==> src/rtl/mc_sequencer.sv <==
// mc_sequencer: multi-cycle RV32I fetch/control sequencer with handshaked memories.
// Define PERF_CNT_EN to add the cycle_cnt/instret_cnt performance counters.
module mc_sequencer #(
    parameter int              XLEN     = 32,
    parameter logic [XLEN-1:0] RESET_PC = '0
) (
    input  logic            clk,
    input  logic            rst,
    output logic            imem_req,
    input  logic            imem_ready,
    input  logic [31:0]     imem_rdata,
    output logic            dmem_req,
    output logic            dmem_we,
    input  logic            dmem_ready,
    input  logic [XLEN-1:0] rs1_data,
    input  logic            br_taken,
    output logic [XLEN-1:0] pc,
    output logic [31:0]     ir,
    output logic            rf_we,
    output logic            wb_link,
    output logic [2:0]      state,
    output logic            halted
`ifdef PERF_CNT_EN
    ,
    output logic [63:0]     cycle_cnt,
    output logic [63:0]     instret_cnt
`endif
);
    localparam logic [2:0] S_FETCH  = 3'd0;
    localparam logic [2:0] S_DECODE = 3'd1;
    localparam logic [2:0] S_EXEC   = 3'd2;
    localparam logic [2:0] S_MEM    = 3'd3;
    localparam logic [2:0] S_WB     = 3'd4;
    localparam logic [2:0] S_HALT   = 3'd5;
    localparam logic [31:0] NOP     = 32'h0000_0013;

    logic [2:0]      r_state;
    logic [XLEN-1:0] r_pc;
    logic [31:0]     r_ir;
    logic [6:0]      w_op;
    logic            w_load, w_store, w_branch, w_jal, w_jalr, w_valid;
    logic [XLEN-1:0] w_imm_i, w_imm_b, w_imm_j, w_pc4, w_pc_br, w_pc_jalr;

    assign w_op     = r_ir[6:0];
    assign w_load   = w_op == 7'b0000011;
    assign w_store  = w_op == 7'b0100011;
    assign w_branch = w_op == 7'b1100011;
    assign w_jal    = w_op == 7'b1101111;
    assign w_jalr   = w_op == 7'b1100111;
    assign w_valid  = w_load | w_store | w_branch | w_jal | w_jalr | w_op == 7'b0110011 |
                      w_op == 7'b0010011 | w_op == 7'b0110111 | w_op == 7'b0010111;

    assign w_imm_i   = {{(XLEN-12){r_ir[31]}}, r_ir[31:20]};
    assign w_imm_b   = {{(XLEN-13){r_ir[31]}}, r_ir[31], r_ir[7], r_ir[30:25], r_ir[11:8], 1'b0};
    assign w_imm_j   = {{(XLEN-21){r_ir[31]}}, r_ir[31], r_ir[19:12], r_ir[20], r_ir[30:21], 1'b0};
    assign w_pc4     = r_pc + XLEN'(4);
    assign w_pc_br   = r_pc + (br_taken ? w_imm_b : XLEN'(4));
    assign w_pc_jalr = (rs1_data + w_imm_i) & ~XLEN'(1);

    always_ff @(posedge clk or posedge rst) begin
        if (rst) begin
            r_state <= S_FETCH;
            r_pc    <= RESET_PC;
            r_ir    <= NOP;
        end else begin
            case (r_state)
                S_FETCH: if (imem_ready) begin
                    r_ir    <= imem_rdata;
                    r_state <= S_DECODE;
                end
                S_DECODE: r_state <= w_valid ? S_EXEC : S_HALT;
                S_EXEC: begin
                    r_state <= w_branch ? S_FETCH : (w_load | w_store) ? S_MEM : S_WB;
                    if (w_branch) r_pc <= w_pc_br;
                end
                S_MEM: if (dmem_ready) begin
                    r_state <= w_store ? S_FETCH : S_WB;
                    if (w_store) r_pc <= w_pc4;
                end
                S_WB: begin
                    r_state <= S_FETCH;
                    r_pc    <= w_jal ? r_pc + w_imm_j : w_jalr ? w_pc_jalr : w_pc4;
                end
                default: r_state <= S_HALT;
            endcase
        end
    end

    // Strobes are gated by rst so they read low while reset is held.
    assign imem_req = ~rst & (r_state == S_FETCH);
    assign dmem_req = ~rst & (r_state == S_MEM);
    assign dmem_we  = dmem_req & w_store;
    assign rf_we    = ~rst & (r_state == S_WB);
    assign wb_link  = rf_we & (w_jal | w_jalr);
    assign halted   = r_state == S_HALT;
    assign state    = r_state;
    assign pc       = r_pc;
    assign ir       = r_ir;

`ifdef PERF_CNT_EN
    logic [63:0] r_cycle, r_instret;
    logic        w_retire;

    assign w_retire = (r_state == S_EXEC & w_branch) | (dmem_req & dmem_ready & w_store) | (r_state == S_WB);

    always_ff @(posedge clk or posedge rst) begin
        if (rst) begin
            r_cycle   <= '0;
            r_instret <= '0;
        end else begin
            if (!halted) r_cycle <= r_cycle + 64'd1;
            if (w_retire) r_instret <= r_instret + 64'd1;
        end
    end

    assign cycle_cnt   = r_cycle;
    assign instret_cnt = r_instret;
`endif
endmodule

==> config.mk <==
export PLATFORM = asap7
export DESIGN_NAME = mc_sequencer
export DESIGN_NICKNAME = d
export VERILOG_FILES = /design/src/rtl/mc_sequencer.sv
export SDC_FILE = /design/constraint.sdc
export NUM_CORES = 1
export LEC_CHECK = 0
export BUFFER_PORTS_ARGS = -buffer_cell BUFx2_ASAP7_75t_R
export CORE_MARGIN = 0.5
export CORE_UTILIZATION = 40
export CORNER = BC
export CTS_CLUSTER_DIAMETER = 15
export DETAILED_ROUTE_END_ITERATION = 8
export GPL_ROUTABILITY_DRIVEN = 0
export PLACE_DENSITY_LB_ADDON = 0.05
export SYNTH_ARGS = -nofsm -noshare
export SYNTH_HDL_FRONTEND = slang
export SYNTH_SLANG_ARGS = --single-unit
==> constraint.sdc <==
# times in ps, capacitances in fF
create_clock -name clk -period 730 [get_ports clk]
set_input_delay 146 -clock clk [delete_from_list [all_inputs] [get_ports clk]]
set_output_delay 146 -clock clk [all_outputs]
set_load 5 [all_outputs]
# --- After elaboration in Yosys (flattened, before gate mapping) ---
# Index checks and enable logic that the tools add are counted.
op_classes:
  addsub: 4
  n_eq_ne: 18
  muxes: 14
  bitwise_logic: 15
  reduce_logical: 5
op_table:
  columns: ["cell", "n"]
  rows:
  - ["2-to-1 mux 32 bit", 6]
  - ["adder 32 bit", 3]
  - ["one-hot mux 32 bit (3 select lines)", 1]
  - ["adder 32 x 3 -> 32 bit, second input constant", 1]
  - ["== test 7 x 6 -> 1 bit, second input constant", 3]
  - ["== test 7 bit, second input constant", 3]
  - ["2-to-1 mux 3 bit", 6]
  - ["one-hot mux 3 bit (5 select lines)", 1]
  - ["== test 7 x 5 -> 1 bit, second input constant", 2]
  - ["bitwise OR 1 bit", 9]
  - ["!= test 2 bit, second input constant", 4]
  - ["== test 7 x 2 -> 1 bit, second input constant", 1]
  - ["== test 3 x 2 -> 1 bit, second input constant", 2]
  - ["== test 3 bit, second input constant", 2]
  - ["AND 1 bit", 5]
  - ["AND reduction 2 bit", 2]
  - ["AND reduction 4 bit", 1]
  - ["== test 3 x 1 -> 1 bit, second input constant", 1]
  - ["logical NOT 3 bit", 1]
  - ["nonzero test 3 bit", 1]
  - ["inverter 1 bit", 1]
word_totals:
  regBits: 67
  in_bits: 69
  out_inout_bits: 73
  elab_cells: 59

# --- Longest topological paths before layout ---
# Gate-level depths: netlist of the first run.
depth:
  depth_word: 11
  mapped_depth: 15
  ltp_nobuf: 13

# --- Least setup slack after synthesis of the first run ---
# Ideal clock, no wire load.
synth_timing:
  kind: "input -> output"
  start: "in rst"
  end: "out dmem_we"
  t_arrival_ps: 367.1
  required_time_ps: 584.0
  slack_ps: 216.9
  path_stages: 3
  path_buffers: 0
  cell_sequence: "INVx1 AND2x2 AND3x1"
synth_via:
  elab_chain_len: 3
synth_lines:
  columns: ["element", "line_no", "text"]
  rows:
  - ["start, declared", "8", "input logic rst,"]
  - ["inverter 1 bit", "91", "assign dmem_req = ~rst & (r_state == S_MEM);"]
  - ["AND 1 bit", "91", null]
  - ["named net dmem_req", "12", "output logic dmem_req,"]
  - ["AND 1 bit", "92", "assign dmem_we = dmem_req & w_store;"]
  - ["end, declared", "13", "output logic dmem_we,"]
# The timed path passes the listed nets, and every way through them passes these cells.

# --- Worst setup path after layout of the first run ---
layout_timing:
  start: "in br_taken"
  end: "reg r_pc[23], in the netlist pc[23]"
layout_via:
  elab_chain_len: 4
layout_lines:
  columns: ["element", "line_no", "text"]
  rows:
  - ["start, declared", "16", "input logic br_taken,"]
  - ["2-to-1 mux 32 bit", "57", "assign w_pc_br = r_pc + (br_taken ? w_imm_b : XLEN'(4));"]
  - ["adder 32 bit", "57", null]
  - ["2-to-1 mux 32 bit", "74", "if (w_branch) r_pc <= w_pc_br;"]
  - ["one-hot mux 32 bit (3 select lines)", "66", "case (r_state)"]
  - ["end signal, assigned", "74", null]
  - ["end signal, assigned", "78", "if (w_store) r_pc <= w_pc4;"]
  - ["end signal, assigned", "82", "r_pc <= w_jal ? r_pc + w_imm_j : w_jalr ? w_pc_jalr : w_pc4;"]
  - ["end, declared", "38", "logic [XLEN-1:0] r_pc;"]
# Every way passes these cells. The select of a mux whose other input is x is not followed.
# A chain may end at the register's enable or synchronous reset.

==> results of run 1 <==
path summary, 6_finish.rpt:
kind / start / end / slack [ps]
hold / removal: pc[16]$_DFFE_PP0P_ / pc[16]$_DFFE_PP0P_ / 62
max in group asynchronous: rst / pc[20]$_DFFE_PP0P_ / 515
min in group asynchronous: rst / ir[2]$_DFFE_PP0P_ / 120
setup reg to reg: ir[31]$_DFFE_PP0P_ / pc[25]$_DFFE_PP0P_ / 290
hold reg to reg: pc[16]$_DFFE_PP0P_ / pc[16]$_DFFE_PP0P_ / 62
setup / recovery: br_taken / pc[23]$_DFFE_PP0P_ / 223
area by class of cell:
type / instances / area (um2) / area share, %
timing repair buffer: 146 / 10.8 / 6.07
clock inverter: 5 / 0.933 / 0.525
clock buffer: 11 / 1.33 / 0.747
tie: 67 / 2.93 / 1.65
multi-input combinational: 1134 / 127 / 71.6
sequential: 66 / 25.0 / 14.1
tap: 150 / 4.37 / 2.46
inverter: 116 / 5.09 / 2.86
power by group through the flow:
stage	registers, mW	logic, mW	clock network (mW)
CTS	0.430	2.30	0.117
global placement	0.434	2.29	0
global route	0.440	2.39	0.122
floorplan	0.294	2.14	0
finish	0.433	2.32	0.115
detailed placement	0.434	2.29	0
registers in the layout, indices dropped and copies added, names as in the netlist:
signal  flops
pc         31
state       3
ir         32
layer usage:
| layer | wire length [um] | share of wire [%] | GRT usage (%) |
|---|---|---|---|
| M6 | 0 | 0 | 0 |
| M2 | 2130 | 40 | 32.3 |
| M4 | 398 | 7.6 | 2.89 |
| M3 | 2630 | 50 | 28.3 |
| M5 | 104 | 2.0 | 2.38 |
| M7 | 0 | 0 | 0 |
critical path, delay by kind of cell:
kind,cells,cell delay [ps]
buf+inv,4,103
xor+xnor,1,26
simple gates,3,75
fa+ha+maj,1,25
compound gates,6,135
per-stage QoR:
step                util [%]  hold slack [ps]  instance area (um2)  setup WS (ps)
floorplan                  -             54.6                  169            217
global placement        42.6             61.0                  175            183
detailed placement      42.6             61.2                  175            182
CTS                     43.2             61.7                  178            239
global route            43.2             63.7                  178            222
finish                  43.2             62.0                  178            223
cells in the mapped netlist, drive strengths merged, types with 23 or more instances:
cell	count
NOR2	50
BUF	123
OR3	79
DFFASRHQN	66
OAI21	29
OR4	34
AND2	76
NAND2	75
AND3	47
OA211	27
AO32	37
OA21	112
AND4	25
INV	116
AO22	23
XOR2	47
AO21	154
OR2	45
XNOR2	120
kinds of logic (layout without fill, tap and decap cells):
| group | after synthesis | after routing | share of synthesized area, % |
|---|---|---|---|
| XOR/XNOR | 167 | 167 | 16.1 |
| adder cells (fa/ha/maj) | 20 | 20 | 1.71 |
| AO/OA/AOI/OAI | 484 | 484 | 32.9 |
| AND/OR/NAND/NOR | 463 | 463 | 25.7 |
| buffers and inverters | 239 | 278 | 8.50 |
| other | 2 | 67 | 0.0526 |
| flip-flops | 66 | 66 | 15.0 |
==> flow_summary.toml, run 1 <==
[critical_path]
cp_max_fo = 37
required_ps = 770
crit_path_end_kind = "register"
arrival_ps = 547
path_common_cell = "AO21x1"
cpMaxStageDelayCell = "BUFx2"
r2r_cells = 11
crit_chain = "BUFx2, INVx1, BUFx3, OR3x1, FAx1, INVx1, AO21x1, OR3x1, AO211x2, AO21x1, AO221x1, NAND2x1, XNOR2x2, AO21x1, AO32x1"
slowest_delay_ps = 39
start_kind = "primary input"
setup.worst_path.class = "in -> reg"

[floorplan]
io_pins = 142
die_area_um2 = 458
row_count = 75
die_w_um = 21.4
initial_core_util_pct = 40.5
die_h_um = 21.4
core_area_um2 = 411

[routing]
drtPass1Iterations = 4
wire_per_inst_um = 3.11
drc = 0
avgViaCountPerCell = 8.61
ant_nets = 0
routed_wl_mm = 5.27
dr_total_vias = 14600
drtIter0Drc = 291

[timing]
fin_setup_tns_ps = 0
fin_skew_ps = 4.35
rsz0062_at_grt = "no"
fin_crit_sh_pct = 69.5
setup_viol = 0
min_period_ps = 507
hold_violations = 0
drv_slew = 50
slew_headroom_pct = -15.0
worst_pin_slew_ps = 368
max_freq_mhz = 1970

[cts]
cts.sinks = 66
cts-resized-gates = 0
cts_tree = "done"
cts.path.max_buffers = 2
cts_made_buffers = 9
clk_latency_ps = 53
h-tree-depth = 3
clockRootBuffer = "BUFx4"
postCtsSetupRepairBufs = 0
holdBufCountCts = 0
clk_pin_slew_worst_paths_ps = 22

[logic_synthesis]
synthTopCellsByArea = "DFFASRHQNx1, XNOR2x2, AO21x1, OA21x2, BUFx2"
yosysSeqAreaShare_pct = 15.0
yosysTopAreaCellShare_pct = 15.0
synth_area_um2 = 166
synthArstFlopShare_pct = 100
postSynthRegisterBits = 66
syn_area_per_cell_um2 = 0.115
yosys_warnings = 1
ys_types = 48
synth_ff_type = "DFFASRHQNx1"
synth_area_leader_cell = "DFFASRHQNx1"
syn-instance-count = 1441

[power_and_ir_drop]
powerDensity_nw_per_um2 = 16100
ir_worst_vdd_mv = 3.50
p_clk_share_pct = 4.0
power_mw = 2.86
p_switching_mw = 1.36
p_leak_nw = 112
p_comb_share_pct = 80.9
p_int_mw = 1.50
swShare_pct = 47.5
pwr-share-seq_pct = 15.1

[job]
drv_cap = 0

[final_layout]
layout-drive-gt1-share_pct = 41.7
diodes = 0
nFillCells = 2347
final_common_cell = "AO21x1"
final_cell_mix = "AO21x1, BUFx2, XNOR2x2, INVx1, OA21x2"
final_net_count = 1612
stdcell_count = 1695
synthToLayoutAreaGrowth_pct = 6.74

[outcome]
violations = "slew limit"
status = "finished with violations"

[grt]
grtUsageTotal_pct = 13.6
grt_pass1_wl_mm = 7.56
grt.overflow.total = 0
grt_start_max_net_pins = 92
grt_pass1_vias = 12600

[placement]
post-dp-hpwl_mm = 3.83
io_buffers = 140
placedCellCount = 1679

[worst_hold_path]
hold_depth = 1
hp-class = "reg -> reg"
No activity file was read; power rests on OpenSTA's default activity.
==> run 2, diff against run 1 <==
==> constraint.sdc (replaced) <==
# times in ps, capacitances in fF
create_clock -name clk -period 490 [get_ports clk]
set_input_delay 98 -clock clk [delete_from_list [all_inputs] [get_ports clk]]
set_output_delay 98 -clock clk [all_outputs]
set_load 5 [all_outputs]
==> run 2 against run 1 <==
  * The flow now finishes without violations
  * Flip-flop and latch count did not move
  * Via count is 1.0% higher
  * Final area up 1.1%
  * First-iteration DRC count up 12%
==> flow_summary.toml, run 2 (synthesis gave the netlist of run 1 again) <==
[cts]
clk_pin_slew_worst_paths_ps = 20
postCtsSetupRepairBufs = 0
holdBufCountCts = 0
cts_tree = "done"
clk_latency_ps = 53
cts.path.max_buffers = 2
h-tree-depth = 3
clockRootBuffer = "BUFx4"
cts.sinks = 66
cts-resized-gates = 0
cts_made_buffers = 9

[timing]
hold_slack_ps = 54.0
rsz0062_at_grt = "no"
hold_violations = 0
fin_skew_ps = 5.08
max_freq_mhz = 2540
fin_crit_sh_pct = 80.5
drv_slew = 0
setup_ws_ps = 95.5
worst_pin_slew_ps = 193
fin_setup_tns_ps = 0
slew_headroom_pct = 39.7
min_period_ps = 394
setup_viol = 0

[critical_path]
arrival_ps = 433
setup.worst_path.class = "reg -> reg"
required_ps = 529
start_kind = "register"
crit_path_end_kind = "register"
cp_max_fo = 11

[final_layout]
largest_reg_flops = 32
layout-drive-gt1-share_pct = 42.5
synthToLayoutAreaGrowth_pct = 7.89
diodes = 0
final_net_count = 1634
nFillCells = 2316
final_common_cell = "AO21x1"
final_cell_mix = "AO21x1, BUFx2, XNOR2x2, INVx1, OA21x2"

[routing]
ant_nets = 0
drtPass1Iterations = 4
avgViaCountPerCell = 8.59
drtIter0Drc = 327
dr_total_vias = 14800
wire_per_inst_um = 3.14
drc = 0
routed_wl_mm = 5.39

[floorplan]
die_area_um2 = 458
io_pins = 142
core_area_um2 = 411
die_w_um = 21.4
die_h_um = 21.4
row_count = 75
initial_core_util_pct = 40.5

[placement]
io_buffers = 140
post-dp-hpwl_mm = 4.01
place_ws_ps = 64.1

[grt]
grt.overflow.total = 0
grtUsageTotal_pct = 13.8
grt_pass1_wl_mm = 7.64
grt_start_max_net_pins = 43
grt_pass1_vias = 12500

[worst_hold_path]
hp-class = "in -> async"

[outcome]
status = "completed"

[job]
drv_cap = 0

[power_and_ir_drop]
ir_worst_vdd_mv = 4.65
powerDensity_nw_per_um2 = 23700
p_leak_nw = 114
## run 2: report_power, final
part	switching (mW)	internal (mW)	leakage (nW)
Sequential	0.264	0.354	7.92
Combinational	1.68	1.80	105
Clock	0.0956	0.0618	1.27
## run 2: final timing paths
path / from / endpoint / slack, ps / cells after the start
hold reg to reg: pc[7]$_DFFE_PP0P_ / pc[7]$_DFFE_PP0P_ / 56 / 2
setup reg to reg: pc[3]$_DFFE_PP0P_ / pc[30]$_DFFE_PP0P_ / 96 / 10
hold / removal: rst / ir[2]$_DFFE_PP0P_ / 54 / 2
setup / recovery: pc[3]$_DFFE_PP0P_ / pc[30]$_DFFE_PP0P_ / 96 / 10
max in group asynchronous: rst / ir[29]$_DFFE_PP0P_ / 363 / 3
min in group clk: pc[7]$_DFFE_PP0P_ / pc[7]$_DFFE_PP0P_ / 56 / 2
## run 2: routing by layer
layer	vias up	global-route usage, %	wire length (um)
M1	5317	-	-
M2	8528	32.6	2180
M3	804	29.2	2720
M4	100	2.44	380
M5	2	2.56	107
M6	2	0	0
M7	-	0	1
## run 2: worst max-delay path, stage by stage, from the launching register on
cell,delay [ps]
DFFASRHQNx1,68
OR4x2,50
OR4x1,44
OR5x1,53
OR5x2,53
NOR2x2,15
AND2x4,18
XNOR2x1,16
AND2x2,17
OA211x2,19
OA31x2,19
## run 2: layout make-up
type                    count  area, um2  share of cell area (%)
clock inverters             6      0.977                   0.544
repair buffers            168       12.9                    7.18
clock buffers              10       1.09                   0.609
tie cells                  67       2.93                    1.63
multi-input cells        1134        127                    70.8
flip-flops and latches     66       25.0                    13.9
well taps                 150       4.37                    2.44
inverters                 116       5.09                    2.83
## run 2: stage by stage
| stage | util, % | std cells | cell area [um2] | power [mW] |
|---|---|---|---|---|
| 2_1_floorplan | - | 1506 | 169 | 3.62 |
| 3_3_place_gp | 43.2 | 1701 | 177 | 4.08 |
| 3_5_place_dp | 43.2 | 1701 | 177 | 4.08 |
| 4_1_cts | 43.7 | 1717 | 180 | 4.24 |
| 5_1_grt | 43.7 | 1717 | 180 | 4.38 |
| 6_report | 43.7 | 1717 | 180 | 4.26 |
==> run 3, diff against run 2 <==
==> constraint.sdc (replaced) <==
# times in ps, capacitances in fF
create_clock -name clk -period 370 [get_ports clk]
set_input_delay 74 -clock clk [delete_from_list [all_inputs] [get_ports clk]]
set_output_delay 74 -clock clk [all_outputs]
set_load 5 [all_outputs]
==> run 3 against run 2 <==
  * Setup slack worse by 75 ps
  * Total power is 34% higher
  * First-iteration DRC count is 21% lower
  * Global-route usage hardly changed
  * Count of clock-buffer cells in the layout is 1 lower
  * Critical path depth stayed put
  * Largest power group unchanged
  * Largest cell class unchanged
  * Fmax is 13% higher
  * Via count hardly changed
  * Clock skew is 1.0 ps lower
==> flow_summary.toml, run 3 (synthesis gave the netlist of run 1 again) <==
[timing]
drv_slew = 0
hold_slack_ps = 31.2
worst_pin_slew_ps = 107
fin_setup_tns_ps = 0
fin_crit_sh_pct = 94.5
setup_viol = 0
hold_violations = 0
max_freq_mhz = 2860
setup_ws_ps = 20.4
slew_headroom_pct = 66.6
min_period_ps = 350
rsz0062_at_grt = "no"
fin_skew_ps = 4.06

[grt]
grtUsageTotal_pct = 13.8
grt.overflow.total = 0
grt_start_max_net_pins = 47
grt_pass1_wl_mm = 7.70
grt_pass1_vias = 12900

[floorplan]
initial_core_util_pct = 40.5
die_w_um = 21.4
row_count = 75
die_area_um2 = 458
core_area_um2 = 411
die_h_um = 21.4
io_pins = 142

[critical_path]
crit_path_end_kind = "register"
cp_max_fo = 8
path_buf_inv = 0
setup.worst_path.class = "reg -> reg"
start_kind = "register"
cpMaxStageDelayCell = "OR5x2"
arrival_ps = 391
crit_chain = "OR4x2, OR4x1, OR5x1, OR5x2, NOR2x2, AND2x4, XNOR2x1, AND2x2, OA211x2, OA31x2"
slowest_delay_ps = 50
critPathTopFamily = "simple AND/OR/NAND/NOR gates"
required_ps = 411

[cts]
holdBufCountCts = 0
cts.path.max_buffers = 2
clk_pin_slew_worst_paths_ps = 21
cts-resized-gates = 0
cts.sinks = 66
clockRootBuffer = "BUFx4"
postCtsSetupRepairBufs = 0
cts_tree = "done"
h-tree-depth = 3
cts_made_buffers = 9
clk_latency_ps = 54

[outcome]
status = "completed"

[final_layout]
diodes = 0
final_common_cell = "AO21x1"
layout-drive-gt1-share_pct = 44.0
final_net_count = 1672
final_cell_mix = "AO21x1, BUFx2, XNOR2x2, INVx1, OA21x2"
synthToLayoutAreaGrowth_pct = 9.99
stdcell_count = 1755
largest_reg_flops = 32
nFillCells = 2353
fin_area_um2 = 183
finish.utilization_pct = 44.5

[routing]
routed_wl_mm = 5.34
ant_nets = 0
drtIter0Drc = 257
wl_m2_mm = 2.12
wl_m4_um = 387
avgViaCountPerCell = 8.40
drc = 0
dr_total_vias = 14700
wire_per_inst_um = 3.04
drtPass1Iterations = 4
m3_length_mm = 2.74

[power_and_ir_drop]
power_mw = 5.70
ir_worst_vdd_mv = 5.50
powerDensity_nw_per_um2 = 31100
p_leak_nw = 117

[placement]
io_buffers = 140
place_ws_ps = 1.62
post-dp-hpwl_mm = 4.17
placedCellCount = 1739
placed_area_um2 = 181

[job]
drv_cap = 0

[worst_hold_path]
hp-class = "in -> async"
-- run 3: layout make-up --
type	instances	area [um2]	area share [%]
repair buffers	206	16.3	8.92
multi-input cells	1134	127	69.5
flip-flops and latches	66	25.0	13.7
clock inverters	7	1.17	0.637
well taps	150	4.37	2.39
clock buffers	9	0.919	0.502
tie cells	67	2.93	1.60
inverters	116	5.12	2.80
-- run 3: path summary, 6_finish.rpt --
check	start	end	slack [ps]	depth (start not counted)
max in group asynchronous	rst	ir[24]$_DFFE_PP0P_	255	3
worst min-delay path	rst	ir[2]$_DFFE_PP0P_	31	2
worst max register to register	pc[2]$_DFFE_PP0P_	pc[30]$_DFFE_PP0P_	20	10
min in group clk	imem_rdata[2]	ir[2]$_DFFE_PP0P_	33	2
worst min register to register	pc[19]$_DFFE_PP0P_	pc[19]$_DFFE_PP0P_	61	1
worst max-delay path	pc[2]$_DFFE_PP0P_	pc[30]$_DFFE_PP0P_	20	10
-- run 3: routing by layer --
metal	vias to the layer above	track usage, %	share of wire (%)
M1	5392	-	-
M4	109	2.77	7.2
M5	0	2.09	1.8
M7	-	0	0
M3	898	29.6	51
M2	8345	32.1	40
M6	0	0	0
-- run 3: where the power goes --
group | total, mW | switching [mW] | internal [mW] | leakage, nW
clock network | 0.212 | 0.137 | 0.0745 | 1.28
registers | 0.715 | 0.246 | 0.469 | 7.92
logic | 4.77 | 2.34 | 2.44 | 108
total | 5.70 | 2.72 | 2.98 | 117
